File: config.mk
export PLATFORM = ihp-sg13g2
export DESIGN_NAME = spi_reg_ctrlr
export DESIGN_NICKNAME = d
export VERILOG_FILES = /design/src/rtl/spi_reg_ctrlr.sv
export SDC_FILE = /design/constraint.sdc
export NUM_CORES = 1
export LEC_CHECK = 0
export BUFFER_PORTS_ARGS = -buffer_cell sg13g2_buf_1
export CAP_MARGIN = 5
export CELL_PAD_IN_SITES_DETAIL_PLACEMENT = 2
export CELL_PAD_IN_SITES_GLOBAL_PLACEMENT = 2
export CORE_ASPECT_RATIO = 0.9
export CORE_MARGIN = 25
export CORE_UTILIZATION = 46
export CTS_BUF_LIST = sg13g2_buf_2
export DETAILED_ROUTE_END_ITERATION = 6
export GPL_TIMING_DRIVEN = 0
export HOLD_SLACK_MARGIN = 0.12
export PLACE_DENSITY = 0.94
export SYNTH_ARGS = -nofsm -noshare
export SYNTH_HDL_FRONTEND = slang
export SYNTH_SLANG_ARGS = --single-unit
File: constraint.sdc
create_clock -name clk -period 7.9 [get_ports clk]
set_clock_uncertainty 0.05 [all_clocks]
set_input_delay 2.37 -clock clk [delete_from_list [all_inputs] [get_ports clk]]
set_output_delay 2.37 -clock clk [all_outputs]
set_load 0.05 [all_outputs]
File: src/rtl/spi_reg_ctrlr.sv
// Command-level SPI register controller: decodes framed opcode/data bytes into
// auto-incrementing reads and writes of a small register file that drives the LEDs.
module spi_reg_ctrlr #(
  parameter int         NREGS     = 16,
  parameter int         AW        = 4,
  parameter logic [7:0] IDLE_BYTE = 8'hA5,
  parameter logic [7:0] ERR_BYTE  = 8'hEE
) (
  input  logic        clk,
  input  logic        rst,
  input  logic        ss,
  input  logic        rx_valid,
  input  logic [7:0]  rx_data,
  output logic [7:0]  tx_data,
  input  logic [15:0] switches,
  output logic [15:0] leds,
  output logic        err,
  output logic        frame_active
);

  typedef enum logic [2:0] {S_IDLE, S_CMD, S_WR, S_RD, S_IGN} state_t;

  state_t          state_q, state_d;
  logic [AW-1:0]   addr_q, addr_d;
  logic [15:0]     snap_q, snap_d;
  logic [7:0]      tx_q, tx_d;
  logic            err_q, err_d;
  logic            arm_q, arm_d;
  logic [7:0]      regs_q [NREGS];
  logic            we;

  logic            op_wr, op_bad;
  logic [AW-1:0]   op_addr, addr_inc;

  assign op_wr    = rx_data[7];
  assign op_addr  = rx_data[AW-1:0];
  assign op_bad   = |(rx_data[6:0] >> AW);
  assign addr_inc = addr_q + AW'(1);

  // Addresses 2/3 are the switch snapshot, everything else comes from storage.
  function automatic logic [7:0] rd_val(input logic [AW-1:0] a,
                                        input logic [7:0]    stored,
                                        input logic [15:0]   snap);
    if (a == AW'(2))      rd_val = snap[7:0];
    else if (a == AW'(3)) rd_val = snap[15:8];
    else                  rd_val = stored;
  endfunction

  always_ff @(posedge clk or posedge rst) begin
    if (rst) state_q <= S_IDLE;
    else     state_q <= state_d;
  end

  always_comb begin
    state_d = state_q;
    case (state_q)
      S_IDLE: if (arm_q) state_d = S_CMD;
      S_CMD: begin
        if (rx_valid) begin
          if (op_bad)     state_d = S_IGN;
          else if (op_wr) state_d = S_WR;
          else            state_d = S_RD;
        end
      end
      default: ;
    endcase
    if (ss) state_d = S_IDLE;
  end

  always_comb begin
    addr_d = addr_q;
    snap_d = snap_q;
    tx_d   = tx_q;
    err_d  = err_q;
    we     = 1'b0;
    // arm_q records that ss has been seen high since reset; it gates IDLE->CMD.
    arm_d  = arm_q | ss;
    if (ss) begin
      tx_d = IDLE_BYTE;
    end else begin
      case (state_q)
        S_IDLE: begin
          if (arm_q) begin
            err_d = 1'b0;
            tx_d  = IDLE_BYTE;
          end
        end
        S_CMD: begin
          if (rx_valid) begin
            addr_d = op_addr;
            if (op_bad) begin
              err_d = 1'b1;
              tx_d  = ERR_BYTE;
            end else if (!op_wr) begin
              snap_d = switches;
              tx_d   = rd_val(op_addr, regs_q[op_addr], switches);
            end
          end
        end
        S_WR: begin
          if (rx_valid) begin
            addr_d = addr_inc;
            if (addr_q == AW'(2) || addr_q == AW'(3)) err_d = 1'b1;
            else                                      we    = 1'b1;
          end
        end
        S_RD: begin
          if (rx_valid) begin
            addr_d = addr_inc;
            tx_d   = rd_val(addr_inc, regs_q[addr_inc], snap_q);
          end
        end
        default: tx_d = ERR_BYTE;
      endcase
    end
  end

  always_ff @(posedge clk or posedge rst) begin
    if (rst) begin
      addr_q <= '0;
      snap_q <= '0;
      tx_q   <= IDLE_BYTE;
      err_q  <= 1'b0;
      arm_q  <= 1'b0;
      for (int i = 0; i < NREGS; i++) regs_q[i] <= '0;
    end else begin
      addr_q <= addr_d;
      snap_q <= snap_d;
      tx_q   <= tx_d;
      err_q  <= err_d;
      arm_q  <= arm_d;
      if (we) regs_q[addr_q] <= rx_data;
    end
  end

  assign tx_data      = tx_q;
  assign leds         = {regs_q[1], regs_q[0]};
  assign err          = err_q;
  assign frame_active = (state_q != S_IDLE);

endmodule

==> impl_metrics.tcl, run 1 <==
set metrics [dict create \
    status "complete, but fails checks" \
    failed_checks "fanout limit" \
    grt_pass1_wl_mm 67.7 \
    drt_first_pass_iters 5 \
    synth_cells 771 \
    syn_area_um2 15500 \
    slew_violations 0 \
    min_period_over_period_pct 54.9 \
    ys_ff_latch 145 \
    cpMaxStageDelayCell "buf_1" \
    p_total_uw 2030 \
    synth-simple-area-share_pct 10.8 \
    drive_gt1_share_pct 10.3 \
    crit_arrival_ns 4.60 \
    fp.dieW_um 243 \
    power_density_nw_per_um2 121 \
    ant_nets 0 \
    relSlewSlack_pct 82.8 \
    whs_ns 0.251 \
    grt_antenna_before_repair 0 \
    wl_per_cell_um 50.0 \
    cts_resized 0 \
    path_clk_slew_ns 0.06 \
    cp_max_fo 8 \
    via_per_inst 7.66 \
    max_cap_violations 0 \
    cts_hold_buffers 0 \
    crit_path_start_kind "primary input" \
    diodes 0 \
    synth_compound_area_share_pct 8.60 \
    cts_sinks 145 \
    grt_max_degree 17 \
    ctsRootBufferMaster "buf_2" \
    start_util_pct 47.3 \
    dp_hpwl_mm 36.4 \
    drcViolationCount 0 \
    fin_crit_ns 4.34 \
    grt_use_total_pct 11.4 \
    end_kind "register" \
    globalplace.congestion 0.521 \
    cts_made_buffers 49 \
    synth_nets 799 \
    coreArea_um2 32700 \
    synth_comb_area_leader "multiplexers" \
    vdd_drop_max_mv 1.48 \
    place_ws_ns 3.21 \
    cts_setup_buffers 0 \
    fin_nets 969 \
    hold_viol_final 0 \
    postLayoutCoreUtil_pct 51.5 \
    yosysSeqAreaShare_pct 45.9 \
    clock_path_buffers 3 \
    io_buffers 45 \
    fin_setup_tns_ns 0 \
    die_area_um2 54500 \
    std_cell_rows 45 \
    fp.dieH_um 224 \
    worst_pin_slew_ns 0.430 \
    synthXorXnorAreaFrac_pct 0.281 \
    cpMostUsedCell "buf_1" \
    drt_iter0_markers 623 \
    fillers 1993 \
    finalSetupViolCount 0 \
    p_leak_uw 1.06 \
    cts_tree "built" \
    clk_latency_ns 0.47 \
    required_ns 8.17 \
    fin_ws_ns 3.56 \
    yosysWarnings 1 \
    first_global_vias 7669 \
    synth.avg_cell_area_um2 20.1 \
    synthMuxAreaShare_pct 27.8 \
    totalWireLength_mm 47.7 \
    crit_path_cell_trace "buf_1, buf_2, buf_1, buf_2, buf_1, buf_2, buf_1, mux2_1, a21oi_1, o21ai_1, o21ai_1" \
    rsz0062_at_grt "false" \
    r2r_setup_slack_ns 5.47 \
    tap_cells 0 \
    ios 54 \
    clock.fmax_mhz 231 \
    grt-ovfl-total 0 \
    critical_path.max_stage_delay_ns 0.31 \
    vias 7306 \
    drv_fanout 1 \
    synth.distinct_cells 37 \
    syn_to_final_growth_pct 8.98 \
    critical_path_class "in -> reg" \
    h-tree-depth 5 \
    worstHoldPathType "reg -> reg" \
]
==> sequential cells by signal (all words and copies together) (netlist names) <==
name / count
regs_q: 96
leds: 16
snap_q: 16
tx_data: 8
addr_q: 4
state_q: 3
arm_q: 1
err: 1
==> power breakdown <==
group	switching, uW	internal (uW)
logic	370	267
clock network	200	128
registers	22.3	1040
total	593	1440
==> layout make-up <==
cell class	instances	area, um2	share of cell area (%)
clock inverters	15	81.6	0.484
clock buffers	49	445	2.64
multi-input cells	508	7350	43.6
inverters	24	131	0.775
repair buffers	119	864	5.12
flip-flops and latches	145	7100	42.1
plain buffers	94	893	5.29
==> layer usage <==
| metal | share of wire (%) | vias to the layer above | GRT usage, % | wire, um |
|---|---|---|---|---|
| Metal1 | - | 3273 | - | - |
| Metal4 | 6.2 | 23 | 1.15 | 2950 |
| Metal5 | 1.1 | - | 0.364 | 528 |
| Metal3 | 46 | 333 | 19.0 | 21800 |
| Metal2 | 47 | 3677 | 25.8 | 22500 |
==> critical path, delay by kind of cell <==
kind | cells | cell delay, ns
buffers and inverters | 7 | 1.53
multiplexers | 1 | 0.25
AO/OA/AOI/OAI | 3 | 0.45
==> through the flow <==
stage / instances / cell area, um2
finish: 954 / 16900
global route: 954 / 16900
CTS: 954 / 16900
detailed placement: 890 / 16300
global placement: 816 / 15800
floorplan: 771 / 15500
==> kinds of logic after synthesis <==
logic type                count (synthesis)
muxes                                   191
buffers and inverters                   118
DFF                                     145
AOI/OAI and AO/OA                       130
xor gates and xnor gates                  3
and+or+nand+nor                         184
==> synthesized netlist by cell type (all sizes together) <==
master	count	share of area, %
a21o	13	1.1
a21oi	41	2.4
a221oi	13	1.2
a22oi	16	1.1
and2	6	0.35
and3	3	0.25
and4	1	0.094
buf	94	5.8
dfrbpq	145	46
inv	24	0.84
mux2	149	17
mux4	42	10
nand2	40	1.9
nand2b	21	1.3
nand3	22	1.3
nand3b	5	0.41
nand4	1	0.070
nor2	30	1.5
nor2b	22	1.3
nor3	10	0.68
nor4	5	0.42
o21ai	47	2.8
or2	10	0.59
or3	7	0.57
or4	1	0.094
xnor2	3	0.28
==> cell usage in the layout (no fill, tap or decap), types with 7 or more instances in the layout <==
cell | Yosys | routed
buf_2 | 26 | 75
or3_1 | 7 | 7
nor2_1 | 26 | 26
dfrbpq_1 | 145 | 145
inv_1 | 24 | 39
nand2b_1 | 20 | 20
a221oi_1 | 13 | 13
mux4_1 | 42 | 42
nand3_1 | 22 | 22
nor2b_1 | 21 | 21
nor3_1 | 8 | 8
a21oi_1 | 40 | 40
nand2_1 | 39 | 39
o21ai_1 | 47 | 47
a22oi_1 | 16 | 16
or2_1 | 10 | 10
mux2_1 | 149 | 149
a21o_1 | 13 | 13
buf_1 | 56 | 175
==> final timing paths <==
path / startpoint / cells past startpoint / endpoint
max in group asynchronous: rst / 7 / regs_q[35]$_DFFE_PP0P_
min: tx_data[7]$_DFFE_PP1P_ / 2 / tx_data[7]$_DFFE_PP1P_
max reg2reg: addr_q[1]$_DFFE_PP0P_ / 10 / tx_data[1]$_DFFE_PP0P_
min reg2reg: tx_data[7]$_DFFE_PP1P_ / 2 / tx_data[7]$_DFFE_PP1P_
max: rx_data[2] / 11 / tx_data[0]$_DFFE_PP1P_
min in group asynchronous: rst / 4 / regs_q[25]$_DFFE_PP0P_
Power figures use the tool's default switching activity.
==> inputs of run 2 (changes only) <==
Settings changed: ABC_AREA from default to 1, CORE_UTILIZATION 46 to 40, PLACE_DENSITY 0.94 to 0.91.
Clock period 7.9 ns to 4.3 ns, I/O delays scaled along.
==> run 2 against run 1 <==
Compared with the run above:
- the flow still finishes with violations (fanout limit)
- sequential power is 91% higher
- global-route usage is 0.074 points lower
- wire length is 7.4% higher
- cell count is 33% higher
- worst hold slack better by 0.0015 ns
- sequential share of layout area is 0.46 points higher
- core utilization is 6.5 points lower
- die area is 9.8% higher
- via count is 18% higher
- design area is 1.1% lower
- highest routed layer unchanged
==> impl_metrics.tcl, run 2 <==
set metrics [dict create \
    status "complete, but fails checks" \
    failed_checks "fanout limit" \
    clkPwrFrac_pct 16.5 \
    final_common_cell "nand2_1" \
    seqPwrFrac_pct 54.0 \
    ant_nets 0 \
    grt_use_total_pct 11.3 \
    critical_path_class "in -> reg" \
    p_int_uw 2510 \
    min_period_over_period_pct 72.7 \
    worst_pin_slew_ns 0.511 \
    tap_cells 0 \
    p_leak_uw 1.31 \
    synth.avg_cell_area_um2 14.2 \
    drt_first_pass_iters 5 \
    cts_tree "built" \
    globalplace.congestion 0.495 \
    p_switching_uw 1260 \
    rsz0062_at_grt "false" \
    clock.fmax_mhz 320 \
    via_per_inst 6.78 \
    fp.dieH_um 235 \
    power_density_nw_per_um2 226 \
    clk_latency_ns 0.47 \
    crit_path_start_kind "primary input" \
    synth_commonest_cells "nand2_1 (227), o21ai_1 (160), dfrbpq_1 (145)" \
    cp_max_fo 8 \
    finalSetupViolCount 0 \
    std_cell_rows 48 \
    drv_fanout 1 \
    fin_nets 1287 \
    cts_resized 0 \
    largest_reg_flops 96 \
    drcViolationCount 0 \
    synth_top_area_share_pct 46.9 \
    switching_share_pct 33.4 \
    synth.distinct_cells 28 \
    required_ns 4.60 \
    worstHoldPathType "reg -> reg" \
    fp.dieW_um 255 \
    vias 8625 \
    slew_violations 0 \
    synth_nets 1097 \
    totalWireLength_mm 51.3 \
    drive_gt1_share_pct 12.5 \
    syn_to_final_growth_pct 10.1 \
    syn_area_um2 15200 \
    h-tree-depth 5 \
    synth_top_flop_cell "dfrbpq_1" \
    grt_pass1_wl_mm 74.7 \
    clock_path_buffers 3 \
    wl_per_cell_um 40.3 \
    synth_cells 1069 \
    yosysWarnings 1 \
    ios 54 \
    yosysSeqAreaShare_pct 46.9 \
    synth_most_common_cell "nand2_1" \
    yosys.area.top_type "dfrbpq_1" \
    max_cap_violations 0 \
    grt_antenna_before_repair 0 \
    diodes 0 \
    path_clk_slew_ns 0.07 \
    die_area_um2 59900 \
    cts_made_buffers 49 \
    top_register "regs_q" \
    drt_iter0_markers 665 \
    crit_arrival_ns 3.42 \
    p_total_uw 3770 \
    relSlewSlack_pct 79.6 \
    whs_ns 0.252 \
    cts_setup_buffers 0 \
    hold_viol_final 0 \
    first_global_vias 8948 \
    vdd_drop_max_mv 3.05 \
    io_buffers 50 \
    grt_max_degree 17 \
    layout_common_cells "nand2_1 (227), buf_1 (182), o21ai_1 (160)" \
    start_util_pct 40.8 \
    ctsRootBufferMaster "buf_2" \
    p_comb_share_pct 29.5 \
    cts_hold_buffers 0 \
    cts_sinks 145 \
    end_kind "register" \
    fin_crit_ns 3.12 \
    ys_ff_latch 145 \
    synth_area_leaders "dfrbpq_1 (47%), nand2_1 (11%), o21ai_1 (9.6%), nand3_1 (5.2%), a21oi_1 (4.7%)" \
    grt-ovfl-total 0 \
    coreArea_um2 37100 \
    dp_hpwl_mm 40.0 \
]
run 2: worst max-delay path: stages:
cell,delay (ns)
buf_1,0.06
buf_4,0.09
buf_1,0.24
nand2_1,0.36
inv_4,0.10
buf_1,0.23
buf_2,0.17
buf_1,0.22
a21oi_1,0.12
nand3_1,0.06
nand3_1,0.13
o21ai_1,0.13
o21ai_1,0.10
nand2_1,0.04
nand2_1,0.05
nand2_1,0.04
run 2: final timing paths:
check,cells after the start,slack (ns),from,endpoint
hold reg to reg,2,0.25,snap_q[1]$_DFFE_PP0P_,snap_q[1]$_DFFE_PP0P_
setup reg to reg,11,1.83,addr_q[0]$_DFFE_PP0P_,regs_q[65]$_DFFE_PP0P_
hold / removal,2,0.25,snap_q[1]$_DFFE_PP0P_,snap_q[1]$_DFFE_PP0P_
max in group asynchronous,7,2.08,rst,regs_q[20]$_DFFE_PP0P_
min in group asynchronous,4,1.41,rst,regs_q[78]$_DFFE_PP0P_
setup / recovery,16,1.18,rx_data[1],tx_data[4]$_DFFE_PP0P_
run 2: cell type report:
type / instances / area, um2
plain buffers: 91 / 982
fillers: 2566 / 20400
clock inverters: 15 / 81.6
repair buffers: 139 / 1010
clock buffers: 49 / 445
flip-flops and latches: 145 / 7100
multi-input cells: 754 / 6600
inverters: 79 / 463
run 2: cells by family after synthesis:
kind of cell,share of synthesized area (%)
AOI/OAI and AO/OA,18.3
xor gates and xnor gates,0.0958
buffers and inverters,9.53
DFF,46.9
muxes,0.240
and+or+nand+nor,24.9
run 2: layer usage:
metal	wire length (um)	GRT usage [%]	vias to the layer above	share of wire (%)
Metal2	23900	25.7	4244	47
Metal1	-	-	4065	-
Metal4	2200	0.364	20	4.3
Metal5	216	0.0403	-	0.42
Metal3	24900	19.9	296	49
run 2: metrics by stage:
| stage | setup TNS (ns) | std cells | worst slack [ns] | instance area (um2) | utilization, % |
|---|---|---|---|---|---|
| 2_1_floorplan | 0 | 1069 | 0.279 | 15200 | - |
| 3_3_place_gp | -115.31 | 1119 | -0.867 | 15500 | 41.8 |
| 3_5_place_dp | 0 | 1208 | 0.727 | 16200 | 43.6 |
| 4_1_cts | 0 | 1272 | 1.18 | 16700 | 45.0 |
| 5_1_grt | 0 | 1272 | 1.10 | 16700 | 45.0 |
| 6_report | 0 | 1272 | 1.18 | 16700 | 45.0 |
run 2: power by group through the flow:
| stage | combinational, uW | clock [uW] | sequential [uW] |
|---|---|---|---|
| 4_1_cts | 1070 | 605 | 2040 |
| 3_3_place_gp | 960 | 0 | 2080 |
| 6_report | 1110 | 622 | 2040 |
| 5_1_grt | 1180 | 671 | 2040 |
| 3_5_place_dp | 1060 | 0 | 2070 |
| 2_1_floorplan | 608 | 0 | 2080 |
==> inputs of run 3 (changes only) <==
Settings changed: CORE_UTILIZATION 40 to 36, PLACE_DENSITY 0.91 to 0.87.
Clock period 4.3 ns to 2.6 ns, I/O delays scaled along.
==> run 3 against run 2 <==
Compared with the run above:
- wire length is 1.4% lower
- sequential share of layout area about the same
- first-iteration DRC count is 13% lower
- the flow still finishes with violations (fanout limit)
- cell count unchanged
- non-clock buffer count did not move
- highest routed layer unchanged
- power increased by 65%
==> impl_metrics.tcl, run 3 (same netlist as run 2, synthesis figures left out) <==
set metrics [dict create \
    cts_sinks 145 \
    drcViolationCount 0 \
    tap_cells 0 \
    status "complete, but fails checks" \
    cts_setup_buffers 0 \
    place_area_um2 16200 \
    ctsRootBufferMaster "buf_2" \
    worstHoldPathType "reg -> reg" \
    die_area_um2 65100 \
    path_clk_slew_ns 0.06 \
    power_density_nw_per_um2 373 \
    fp.dieW_um 266 \
    clock.fmax_mhz 395 \
    fp.dieH_um 245 \
    path_buf_inv 7 \
    fin_nets 1287 \
    drive_gt1_share_pct 12.7 \
    first_global_vias 8888 \
    grt-ovfl-total 0 \
    largest_reg_flops 96 \
    p_total_uw 6230 \
    worst_pin_slew_ns 0.466 \
    critical_path.max_stage_delay_ns 0.24 \
    required_ns 2.88 \
    start_util_pct 36.5 \
    regToRegStartpoint "addr_q[0]$_DFFE_PP0P_" \
    io_buffers 50 \
    finalSetupViolCount 0 \
    path_delay_family "buffers and inverters" \
    fin_ws_ns 0.0692 \
    rsz0062_at_grt "false" \
    clk_latency_ns 0.48 \
    clock_path_buffers 3 \
    fillers 2905 \
    drv_fanout 1 \
    cts_made_buffers 49 \
    final_common_cell "nand2_1" \
    r2r_setup_slack_ns 0.15 \
    route.metal4.wl_mm 1.86 \
    end_kind "register" \
    crit_path_cell_trace "buf_1, buf_4, buf_1, nand2_2, inv_4, buf_1, buf_2, buf_1, a21oi_1, nand2_1, a21oi_1, o21ai_1, o21ai_1, nand2_1, nand2_1, nand2_1" \
    cts_hold_buffers 0 \
    cpMaxStageDelayCell "buf_1" \
    slew_violations 0 \
    top_register "regs_q" \
    multiInputGateArea_um2 6610 \
    whs_endpoint "regs_q[81]$_DFFE_PP0P_" \
    totalWireLength_mm 50.5 \
    ant_nets 0 \
    holdCritStartpoint "regs_q[81]$_DFFE_PP0P_" \
    diodes 0 \
    fin_crit_ns 2.53 \
    drt-metal2-wl_mm 24.0 \
    vdd_drop_max_mv 10.3 \
    cts_resized 0 \
    ios 54 \
    maxUsedRoutingLayer "Metal5" \
    crit_arrival_ns 2.82 \
    r2r_end "regs_q[37]$_DFFE_PP0P_" \
    syn_to_final_growth_pct 10.2 \
    h-tree-depth 5 \
    drt_iter0_markers 581 \
    whs_ns 0.252 \
    holdPathStages 2 \
    via_per_inst 6.74 \
    grt_pass1_wl_mm 73.0 \
    globalplace.congestion 0.487 \
    p_leak_uw 1.58 \
    cp-startpoint "rx_data[1]" \
    std_cell_rows 51 \
    seqCellArea_um2 7100 \
    crit_path_start_kind "primary input" \
    cp_max_fo 8 \
    relSlewSlack_pct 81.4 \
    finish.instance_area_um2 16700 \
    place_ws_ns -0.431 \
    dp_hpwl_mm 40.0 \
    hold_viol_final 0 \
    critical_path_class "in -> reg" \
    reg2reg_depth 11 \
    wl_per_cell_um 39.7 \
    grt_use_total_pct 10.3 \
    layout_common_cells "nand2_1 (226), buf_1 (182), o21ai_1 (160)" \
    drt_first_pass_iters 4 \
    vias 8568 \
    grt_antenna_before_repair 0 \
    coreArea_um2 41500 \
    dr_wl_metal3_mm 24.6 \
    max_cap_violations 0 \
    cts_tree "built" \
    failed_checks "fanout limit" \
    min_period_over_period_pct 97.3 \
    grt_max_degree 17 \
]
[run 3: cell types whose count changed in the layout (fill, tap and decap cells not counted)]
cell	before	now
inv_1	82	81
inv_2	9	10
nand2_1	227	226
nand2_2	40	41
[run 3: cell type report]
cell class / count / share of cell area [%]
Multi-Input combinational cell: 754 / 39.6
Sequential cell: 145 / 42.6
Clock buffer: 49 / 2.66
Inverter: 79 / 2.78
Timing Repair Buffer: 139 / 6.04
Clock inverter: 15 / 0.489
Buffer: 91 / 5.88
[run 3: through the flow]
| stage | utilization, % | instances | setup TNS (ns) |
|---|---|---|---|
| after floorplan | - | 1069 | 0 |
| after global placement | 37.3 | 1119 | -43.64 |
| after detailed placement | 38.9 | 1208 | -1.34 |
| after CTS | 40.2 | 1272 | 0 |
| after global routing | 40.2 | 1272 | 0 |
| final | 40.2 | 1272 | 0 |
[run 3: power by group]
part | internal (uW) | switching (uW) | total, uW
Clock | 390 | 642 | 1030
Sequential | 3270 | 92.3 | 3370
Combinational | 487 | 1340 | 1830
Total | 4150 | 2070 | 6230
[run 3: worst reg2reg max path, stage delays in order (launching register included)]
cell and delay, ns:
dfrbpq_1 0.19, buf_4 0.10, nand2_2 0.13, inv_2 0.16, buf_2 0.14, buf_1 0.27, buf_2 0.22, buf_1 0.31
nand2_2 0.26, buf_8 0.14, buf_1 0.20, o21ai_1 0.15
[run 3: how the worst max path moves through the flow]
stage	slack, ns	depth (start not counted)	end
5_1_grt	0.04	16	tx_data[4]$_DFFE_PP0P_
6_report	0.07	16	tx_data[4]$_DFFE_PP0P_
2_1_floorplan	0.30	1	addr_q[0]$_DFFE_PP0P_
3_3_place_gp	-0.35	2	regs_q[19]$_DFFE_PP0P_
3_5_place_dp	-0.43	16	tx_data[4]$_DFFE_PP0P_
4_1_cts	0.05	16	tx_data[4]$_DFFE_PP0P_
[run 3: layer usage]
| metal | up-vias | global-route usage (%) |
|---|---|---|
| Metal1 | 4072 | - |
| Metal2 | 4235 | 23.5 |
| Metal3 | 251 | 17.9 |
| Metal4 | 10 | 0.181 |
| Metal5 | - | 0 |
